## config.mk

```make
export PLATFORM = asap7
export DESIGN_NAME = uart_rx_fifo
export DESIGN_NICKNAME = d
export VERILOG_FILES = /design/src/rtl/uart_rx_fifo.sv
export SDC_FILE = /design/constraint.sdc
export NUM_CORES = 1
export LEC_CHECK = 0
export ABC_AREA = 1
export BUFFER_PORTS_ARGS = -buffer_cell BUFx2_ASAP7_75t_R
export CAP_MARGIN = 20
export CORE_UTILIZATION = 40
export CORNER = TC
export DETAILED_ROUTE_END_ITERATION = 8
export GPL_ROUTABILITY_DRIVEN = 0
export PLACE_DENSITY = 0.62
export RECOVER_POWER = 25
export SKIP_CTS_REPAIR_TIMING = 1
export SLEW_MARGIN = 20
export SYNTH_ARGS = -nofsm -noshare
export SYNTH_HDL_FRONTEND = slang
export SYNTH_SLANG_ARGS = --single-unit
```

## constraint.sdc

```tcl
# times in ps, capacitances in fF
create_clock -name rx_clk -period 905 [get_ports rx_clk]
set_input_delay 135.75 -clock rx_clk [delete_from_list [all_inputs] [get_ports rx_clk]]
set_output_delay 135.75 -clock rx_clk [all_outputs]
set_load 0.5 [all_outputs]
```

## src/rtl/uart_rx_fifo.sv

```systemverilog
// rtl/uart_rx_fifo.sv - first-word-fall-through byte FIFO behind the UART receiver
// Captures one byte per rx_done rising edge and reports occupancy and sticky overflow.
module uart_rx_fifo #(
  parameter int DEPTH = 16,
  parameter int WIDTH = 8
) (
  input  logic                     rx_clk,
  input  logic                     rst_n,
  input  logic [WIDTH-1:0]         rx_data,
  input  logic                     rx_done,
  output logic [WIDTH-1:0]         m_data,
  output logic                     m_valid,
  input  logic                     m_ready,
  output logic [$clog2(DEPTH):0]   count,
  output logic                     full,
  output logic                     empty,
  output logic                     overflow,
  input  logic                     ovf_clr
);

  localparam int AW = $clog2(DEPTH);
  localparam int CW = AW + 1;

  logic [WIDTH-1:0] mem [DEPTH];
  logic [AW-1:0]    wr_ptr;
  logic [AW-1:0]    rd_ptr;
  logic             done_d;
  logic             wr_req;
  logic             rd_fire;
  logic             wr_en;
  logic             drop;

  assign wr_req  = rx_done & ~done_d;
  assign full    = (count == CW'(DEPTH));
  assign empty   = (count == '0);
  assign m_valid = ~empty;
  assign rd_fire = m_valid & m_ready;
  // A full FIFO still accepts the byte when the head leaves in the same cycle.
  assign wr_en   = wr_req & (~full | rd_fire);
  assign drop    = wr_req & full & ~rd_fire;
  assign m_data  = mem[rd_ptr];

  // done_d resets high so a done level held across reset release is not taken as an edge.
  always_ff @(posedge rx_clk or negedge rst_n) begin
    if (!rst_n) begin
      done_d   <= 1'b1;
      wr_ptr   <= '0;
      rd_ptr   <= '0;
      count    <= '0;
      overflow <= 1'b0;
    end else begin
      done_d <= rx_done;
      if (wr_en) begin
        wr_ptr <= wr_ptr + 1'b1;
      end
      if (rd_fire) begin
        rd_ptr <= rd_ptr + 1'b1;
      end
      if (wr_en && !rd_fire) begin
        count <= count + 1'b1;
      end else if (rd_fire && !wr_en) begin
        count <= count - 1'b1;
      end
      if (drop) begin
        overflow <= 1'b1;
      end else if (ovf_clr) begin
        overflow <= 1'b0;
      end
    end
  end

  always_ff @(posedge rx_clk) begin
    if (wr_en) begin
      mem[wr_ptr] <= rx_data;
    end
  end

endmodule

```

==> Yosys cells after proc, flatten, opt, wreduce, memory -nomap -nowiden <==
Memories as Yosys holds them, arrays and structs flattened.
Cells that the tools add are included.
{ "word_totals": {"reg_bits": 15, "latchBits": 0, "ramBits": 128, "mem_bits_ro": 0, "in_bits": 13, "output_inout_bits": 17, "word_cells": 34, "memories": 1} }
{ "memory_table": {"columns": ["name", "depth", "width", "rd", "rd_clocked_by_memory_dff", "wr", "line", "rtl"], "rows": [
  ["mem", 16, 8, 1, 0, 1, "24", "logic [WIDTH-1:0] mem [DEPTH];"]
]} }
{ "classes": {"n_addsub": 4, "multipliers": 0, "n_div": 0, "magnitude_cmp": 0, "eq_ne": 1, "shifts": 0, "muxes": 6, "bitwise_logic": 10, "n_reduce_logical": 7} }
{ "ops": {"columns": ["operator", "n"], "rows": [
  ["5-bit two-way mux", 2],
  ["4-bit by 1-bit adder with 4-bit output, second input constant", 2],
  ["5-bit by 1-bit adder with 5-bit output, second input constant", 1],
  ["1-bit bitwise AND", 5],
  ["5-bit equality test, second input constant", 1],
  ["5-bit logical NOT", 1],
  ["5-bit by 1-bit subtractor with 5-bit output, second input constant", 1],
  ["1-bit two-way mux", 4],
  ["1-bit inverter", 4],
  ["2-bit nonzero test", 2],
  ["1-bit logical AND", 2],
  ["1-bit logical NOT", 2],
  ["1-bit OR", 1]
]} }

==> Longest topological paths before layout <==
Gate-level depths: netlist of run 1.
{ "logic_depth": {"depth_word": 9, "mapped_depth": 10, "ltp_nobuf": 9} }

==> Worst setup path after synthesis of run 1 <==
OpenSTA, ideal clock, no wires.
{ "synth_path": {"path_kind": "register to output", "start": "register rd_ptr[0]", "end": "output port m_data[5]", "arrival_time_ps": 244.8, "required_time_ps": 769.2, "path_slack_ps": 524.4, "stages_incl_launch_ff": 9, "n_path_buf": 2, "cell_sequence": "DFFASRHQNx1 > BUFx2 > BUFx2 > AO21x1 > AO21x1 > OA211x2 > AOI21x1 > NAND2x1 > OAI21x1"} }
{ "synth_between": {"elab_chain_len": 1} }
{ "synth_rtl": {"columns": ["element", "line", "rtl"], "rows": [
  ["from (decl)", "26", "logic [AW-1:0] rd_ptr;"],
  ["from (signal assigned)", "57", "rd_ptr <= rd_ptr + 1'b1;"],
  ["memory 16 x 8 bit", null, null],
  ["to (decl)", "11", "output logic [WIDTH-1:0] m_data,"]
]} }
No other way between the ends.

==> Worst setup path in the final report of run 1 <==
{ "layout_path": {"start": "register rd_ptr[0]", "end": "output port m_data[1]"} }
Same word-level chain as after synthesis.

==> results of run 1 <==
critical path: stages, from the launching register on:
cell         delay [ps]
DFFASRHQNx1         118
BUFx2                82
NAND2x1             112
OA21x2               49
OA21x2               21
AO221x1              36
OAI21x1              14
BUFx2                23
worst min path at each step:
| stage | endpoint | start | cells past startpoint |
|---|---|---|---|
| after floorplan | mem[3][5] | mem[3][5] | 2 |
| after detailed placement | mem[13][1] | mem[13][1] | 2 |
| after global routing | done_d | rx_done | 1 |
| final | done_d | rx_done | 1 |
| after global placement | mem[10][7] | mem[10][7] | 2 |
| after CTS | done_d | rx_done | 1 |
area by class of cell:
| class | count | area [um2] | share of cell area |
|---|---|---|---|
| clock buffer | 20 | 4.68 | 0.0439 |
| clock inverter | 12 | 3.09 | 0.0290 |
| inverter | 24 | 1.05 | 0.00986 |
| multi-input combinational | 489 | 48.3 | 0.454 |
| sequential | 143 | 43.0 | 0.404 |
| tap | 114 | 3.32 | 0.0312 |
| tie | 15 | 0.656 | 0.00616 |
| timing repair buffer | 32 | 2.36 | 0.0222 |
cell families after synthesis:
logic type	Yosys count	share of synthesized area
flops	143	0.443
buf+inv	71	0.0540
fa+ha+maj	2	0.00345
simple gates	206	0.199
compound gates	272	0.285
other cells	1	0.000450
xor+xnor	9	0.0149
per-stage QoR:
stage               power, mW  hold WS, ps  utilization  std cells  worst slack, ps
CTS                      1.07         51.0        0.447        849              247
global placement        0.853         64.6        0.415        817              345
floorplan               0.802         63.1            -        718              524
global route             1.09         47.4        0.445        849              199
detailed placement      0.858         64.5        0.415        817              339
finish                   1.06         53.0        0.445        849              220
cell usage after synthesis, types with 4 or more instances:
cell,n
AND2x2,5
AO21x1,70
AO221x1,8
AO32x1,4
AOI21x1,7
BUFx2,30
BUFx3,8
BUFx4f,4
BUFx6f,4
DFFASRHQNx1,15
DFFHQNx1,128
INVx1,24
NAND2x1,153
NAND2x2,11
NOR2x1,6
OA211x2,16
OA21x2,156
OAI21x1,8
OR3x1,21
XOR2x2,9
per-layer routing:
layer	GRT usage	routed length, um	vias up
M1	-	-	2413
M2	0.194	834	3631
M3	0.161	978	362
M4	0.0222	150	39
M5	0.0183	35	4
M6	0	3	0
M7	0	0	-
power by group through the flow:
stage               sequential [mW]  combinational (mW)  clock (mW)
global route                  0.426               0.449       0.219
floorplan                     0.402               0.400           0
CTS                           0.421               0.432       0.213
detailed placement            0.427               0.430           0
finish                        0.420               0.429       0.211
global placement              0.428               0.425           0
registers in the layout, summed over array words and instances, names as in the netlist:
name and count:
overflow 1, mem 128, rd_ptr 4, done_d 1, count 5, wr_ptr 4
==> metrics.txt, run 1 <==
row cnt=57; Final Hold Viols=0; Root Buffer=BUFx4; max-slew violations=0; post-synth top area share=0.384; vias in the first global route=around 5700; # IOs=30; worst path required time=769 ps; Wirelength per Cell=2.36 um; Hold WC Path Type=in2reg; cells after synthesis=704; sw power=350 uW; reg2reg setup slack=469 ps; synthesized area=97.1 um2; maximum VDD drop=3200 uV; RSZ-0062 raised after global routing=no; clock network fraction of design power=0.199; r2r endpoint=mem[7][1]; first-pass GRT wire length=3090 um; DR vias=6449; port buffer count=29; diode count=0; Fin Clk Skew=5.64 ps; share of layout cells above drive strength 1=0.354; Synth area leader=DFFHQNx1; DRC errors left=0; clk sinks=around 140; final critical-path share of the clock period=0.757; CP endpoint=m_data[1]; Worst-Skew Late Latency=around 85 ps; switching share of power=0.330; status=completed; Tightest Pin Transition=184 ps; Die Height=17.6 um; Final min period=685 ps; Final Cell Area=~110 um2; most common cell after layout, fill and taps aside=NAND2x1; MaxCap Viol Count=0; Crit. End Element=primary output; CTS tree=built; fmax=between 1000 and 1500 MHz; Fillers=about 1100; Cell variety after synth=32; top cells by area in the synthesized netlist=DFFHQNx1, OA21x2, NAND2x1; top_reg_cell synth=DFFHQNx1; Yosys Warn Count=1; post-synthesis sequential area ratio=0.443; Initial Utilization=0.406; final setup violation count=0; Final ANT Viol Nets=0; clk slew on worst S/H paths=17 ps; final wirelength=between 2000 and 2500 um; P per Cell Area=9960 nW/um2; CP Max Fanout=29; Pre-antenna DRT Iters=4; CTS Buf Count=17; type of the worst setup path=reg2out; initial drt markers=about 140; Area Growth Syn to Fin=9.62%; Final nets=736; die area=309 um2; commonest cells after routing, fill and taps aside=NAND2x1, OA21x2, DFFHQNx1; Setup crit start kind=flip-flop; Max transition margin=0.425; ys async rst share=0.105; Internal=710 uW; P_leak=85.4 nW; drt via density=7.60; Die Width=17.6 um; Critical Path Source=rd_ptr[0]; Worst EP arrival=~550 ps; Tot GR Track Use=0.0811; synthesized area per cell=0.138 um2; core box area=around 240 um2; RR Startpoint=count[2]; Remaining Overflow, GRT=0; flops & latches, synth=143; final setup TNS=0 ps; Logic pwr share=0.405; DP HPWL=around 1300 um; Clock Tree Buf Depth=2; Flop pwr share=0.396; reg2reg path depth=8; largest net degree at the start of global routing=34; htree depth=4; placed inst area=around 100 um2
(Power assumes the default switching activity.)
==> run 2, diff against run 1 <==
--- a/config.mk
+++ b/config.mk
@@ -12,7 +12,7 @@
 export CORNER = TC
 export DETAILED_ROUTE_END_ITERATION = 8
 export GPL_ROUTABILITY_DRIVEN = 0
-export PLACE_DENSITY = 0.62
+export PLACE_DENSITY = 0.64
 export RECOVER_POWER = 25
 export SKIP_CTS_REPAIR_TIMING = 1
 export SLEW_MARGIN = 20
==> constraint.sdc (replaced) <==
# times in ps, capacitances in fF
create_clock -name rx_clk -period 600 [get_ports rx_clk]
set_input_delay 90 -clock rx_clk [delete_from_list [all_inputs] [get_ports rx_clk]]
set_output_delay 90 -clock rx_clk [all_outputs]
set_load 0.5 [all_outputs]
==> run 2 against run 1 <==
Compared with the run above: utilization hardly changed; setup slack got worse by 180 ps; non-clock buffer count is 2 higher; clock power grew 63%; register-to-register slack lost 300 ps.
==> metrics.txt, run 2 (synthesis results as in run 1) <==
status=completed; Hold WC Path Type=in2reg; M4 routed WL=157 um; r2r endpoint=mem[7][3]; hold_sp=rx_done; final critical-path share of the clock period=0.942; WL M3=913 um; Wirelength per Cell=2.28 um; Cell Count, Final, Fillers Out=between 800 and 900; Final nets=738; row cnt=57; DP HPWL=1260 um; MaxCap Viol Count=0; DR vias=6340; Fin Clk Skew=5.78 ps; port buffer count=29; core box area=239 um2; Hold WS=around 7 ps; Remaining Overflow, GRT=0; Tightest Pin Transition=~190 ps; most common cell after layout, fill and taps aside=NAND2x1; Largest register FFs=128; RR Startpoint=count[2]; final wirelength=1940 um; clk sinks=roughly 140; maximum VDD drop=roughly 3800 uV; P_leak=86.7 nW; diode count=0; Hold Path Sink=done_d; reg2reg setup slack=169 ps; largest net degree at the start of global routing=35; commonest cells after routing, fill and taps aside=NAND2x1, OA21x2, DFFHQNx1; Clock Tree Buf Depth=2; Max transition margin=0.404; max-slew violations=0; Final Hold Viols=0; Root Buffer=BUFx4; Area Growth Syn to Fin=9.61%; P per Cell Area=15300 nW/um2; Initial Utilization=0.406; Worst EP arrival=475 ps; Tot GR Track Use=0.0788; CTS Buf Count=17; Worst-Skew Late Latency=~85 ps; die area=309 um2; drt via density=7.45; Setup crit start kind=flip-flop; fmax=1770 MHz; CTS tree=built; Final ANT Viol Nets=0; # IOs=30; final setup margin=35.0 ps; Cells after DPL=between 800 and 900; vias in the first global route=5781; DRC errors left=0; Fillers=approximately 1100; Die Height=17.6 um; Die Width=approximately 18 um; Routed M2 length=814 um; first-pass GRT wire length=~3000 um; final setup TNS=0 ps; Critical Path Source=rd_ptr[0]; reg2reg path depth=8; largest registers=mem (128), count (5); Crit. End Element=primary output; Hold Path Cell Cnt=1; CP Max Fanout=24; RSZ-0062 raised after global routing=no; htree depth=4; Final min period=around 570 ps; placed inst area=99.4 um2; share of layout cells above drive strength 1=0.357; pre-CTS WS=134 ps; clk slew on worst S/H paths=between 15 and 20 ps; Final Util=0.445; Reg with most FFs=mem; initial drt markers=141; Pre-antenna DRT Iters=4; Final Cell Area=106 um2; type of the worst setup path=reg2out; final setup violation count=0; Final Power=between 1.5 and 2 mW; worst path required time=510 ps
[run 2: cell types whose count changed in the layout (fill, tap and decap cells not counted), sizes merged]
cell | before | now
INV | 28 | 29
CKINVDC | 8 | 4
BUF | 52 | 57
[run 2: layout make-up]
class / count / area, um2 / share of cell area
Timing Repair Buffer: 34 / 2.55 / 0.0240
Sequential cell: 143 / 43.0 / 0.404
Clock buffer: 23 / 5.63 / 0.0529
Clock inverter: 9 / 1.88 / 0.0177
Multi-Input combinational cell: 489 / 48.4 / 0.454
Tie cell: 15 / 0.656 / 0.00616
Inverter: 24 / 1.05 / 0.00986
Tap cell: 114 / 3.32 / 0.0312
[run 2: critical path, stage by stage (launching register included)]
cell	delay (ps)
DFFASRHQNx1	113
NAND2x1	121
OA21x2	50
OA21x2	21
AO221x1	37
OAI21x1	16
BUFx2	24
[run 2: worst max-delay path by stage]
stage | endpoint | slack [ps]
after floorplan | count[3] | 240
after global placement | m_data[5] | 136
after detailed placement | m_data[1] | 134
after CTS | m_data[1] | 41
after global routing | m_data[3] | 15
final | m_data[1] | 35
[run 2: per-layer routing]
layer | global-route usage | share of wire
M5 | 0.0222 | 0.028
M3 | 0.151 | 0.47
M2 | 0.194 | 0.42
M7 | 0 | 0
M4 | 0.0191 | 0.081
M6 | 0 | 0
[run 2: power by group]
group	switching [mW]	internal (mW)	total, mW
Clock	0.132	0.212	0.344
Combinational	0.282	0.378	0.660
Sequential	0.108	0.513	0.622
==> run 3, diff against run 2 <==
--- a/config.mk
+++ b/config.mk
@@ -14,6 +14,7 @@
 export GPL_ROUTABILITY_DRIVEN = 0
 export PLACE_DENSITY = 0.64
 export RECOVER_POWER = 25
+export REMOVE_ABC_BUFFERS = 1
 export SKIP_CTS_REPAIR_TIMING = 1
 export SLEW_MARGIN = 20
 export SYNTH_ARGS = -nofsm -noshare
==> run 3 against run 2 <==
Compared with the run above: setup slack improved by 49 ps; design area decreased by 0.45%; global-route usage increased by 0.38 points.
==> metrics.txt, run 3 (synthesis results as in run 1) <==
status=completed; Flop pwr share=0.378; Final Cell Area=106 um2; clock network fraction of design power=0.210; Routed M2 length=around 870 um; Reg with most FFs=mem; Remaining Overflow, GRT=0; Worst EP arrival=426 ps; core box area=roughly 240 um2; final setup violation count=0; port buffer count=29; DP HPWL=1260 um; Die Height=17.6 um; DR vias=6430; Final nets=741; Pre-antenna DRT Iters=4; sw power=between 500 and 600 uW; worst path required time=~500 ps; row cnt=57; max-slew violations=0; share of layout cells above drive strength 1=0.361; clk sinks=between 100 and 150; RSZ-0062 raised after global routing=no; Final min period=516 ps; CTS Buf Count=17; Tot GR Track Use=0.0826; Fin Clk Skew=5.48 ps; WL M3=1000 um; Fillers=about 1100; Setup crit start kind=flip-flop; Worst-Skew Late Latency=84 ps; # IOs=30; Tightest Pin Transition=approximately 190 ps; largest registers=mem (128), count (5); DRC errors left=0; Logic pwr share=0.412; Root Buffer=BUFx4; placed inst area=99.7 um2; CTS tree=built; Wirelength per Cell=2.40 um; Max transition margin=0.416; final critical-path share of the clock period=0.861; Clock Tree Buf Depth=2; clk slew on worst S/H paths=16 ps; first-pass GRT wire length=3150 um; Final ANT Viol Nets=0; Final Hold Viols=0; fmax=1940 MHz; type of the worst setup path=reg2out; Hold WC Path Type=in2reg; final setup TNS=0 ps; htree depth=4; Largest register FFs=128; maximum VDD drop=4420 uV; switching share of power=0.313; Die Width=17.6 um; diode count=0; Final Power=1.63 mW; initial drt markers=197; vias in the first global route=5843; Crit. End Element=primary output; MaxCap Viol Count=0; Internal=1.12 mW; Area Growth Syn to Fin=9.11%; P_leak=87.1 nW; P per Cell Area=approximately 15000 nW/um2; largest net degree at the start of global routing=34; drt via density=7.53; final wirelength=roughly 2000 um; CP Max Fanout=19; commonest cells after routing, fill and taps aside=NAND2x1, OA21x2, DFFHQNx1; M4 routed WL=143 um; Initial Utilization=0.406; die area=309 um2
==> run 3: cell count changes in the layout (fill, tap and decap cells not counted), moves of 2 or more <==
cell	delta
BUFx3	+2
BUFx10	+3
INVx6	-2
INVx3	+5
CKINVDCx5p33	-2
==> run 3: stage by stage <==
step                      hold WS (ps)  utilization  worst slack, ps  instances
final                             10.1        0.443             83.7        854
after global routing              4.36        0.443             63.6        854
after CTS                         7.32        0.445             78.4        854
after detailed placement          64.5        0.417              169        822
after global placement            64.6        0.417              172        822
after floorplan                   63.3            -             43.1        671
==> run 3: metal layers <==
metal | GRT usage | share of wire | up-vias
M1 | - | - | 2423
M2 | 0.199 | 0.42 | 3659
M5 | 0.0197 | 0.018 | 0
M4 | 0.0181 | 0.070 | 38
M7 | 0 | 0 | -
M3 | 0.166 | 0.49 | 310
M6 | 0 | 0 | 0
==> run 3: worst paths after layout <==
kind,startpoint,endpoint,slack [ps],cells past startpoint
max,rd_ptr[0],m_data[0],84,7
min,rx_done,done_d,10,1
max reg2reg,count[2],mem[5][5],188,8
min reg2reg,mem[13][3],mem[13][3],65,2
max in group asynchronous,rst_n,done_d,541,1
min in group asynchronous,rst_n,overflow,12,1
==> run 3: worst max-delay path, cell delays in order (launching register included) <==
cell	delay, ps
DFFASRHQNx1	78
BUFx3	45
NAND2x1	78
BUFx3	45
OA211x2	28
AO221x1	31
OAI21x1	13
BUFx2	20
==> run 3: final cells by class <==
type,instances,area (um2),area share
Inverter,24,1.05,0.00990
Multi-Input combinational cell,489,48.4,0.457
Sequential cell,143,43.0,0.406
Timing Repair Buffer,37,2.80,0.0264
Tie cell,15,0.656,0.00619
Clock buffer,25,6.17,0.0582
Tap cell,114,3.32,0.0314
Clock inverter,7,0.554,0.00523
==> run 3: power groups by stage <==
| stage | clock (mW) | sequential (mW) | combinational [mW] |
|---|---|---|---|
| 2_1_floorplan | 0 | 0.630 | 0.551 |
| 3_3_place_gp | 0 | 0.624 | 0.668 |
| 3_5_place_dp | 0 | 0.625 | 0.674 |
| 4_1_cts | 0.345 | 0.616 | 0.677 |
| 5_1_grt | 0.354 | 0.623 | 0.704 |
| 6_report | 0.343 | 0.616 | 0.673 |
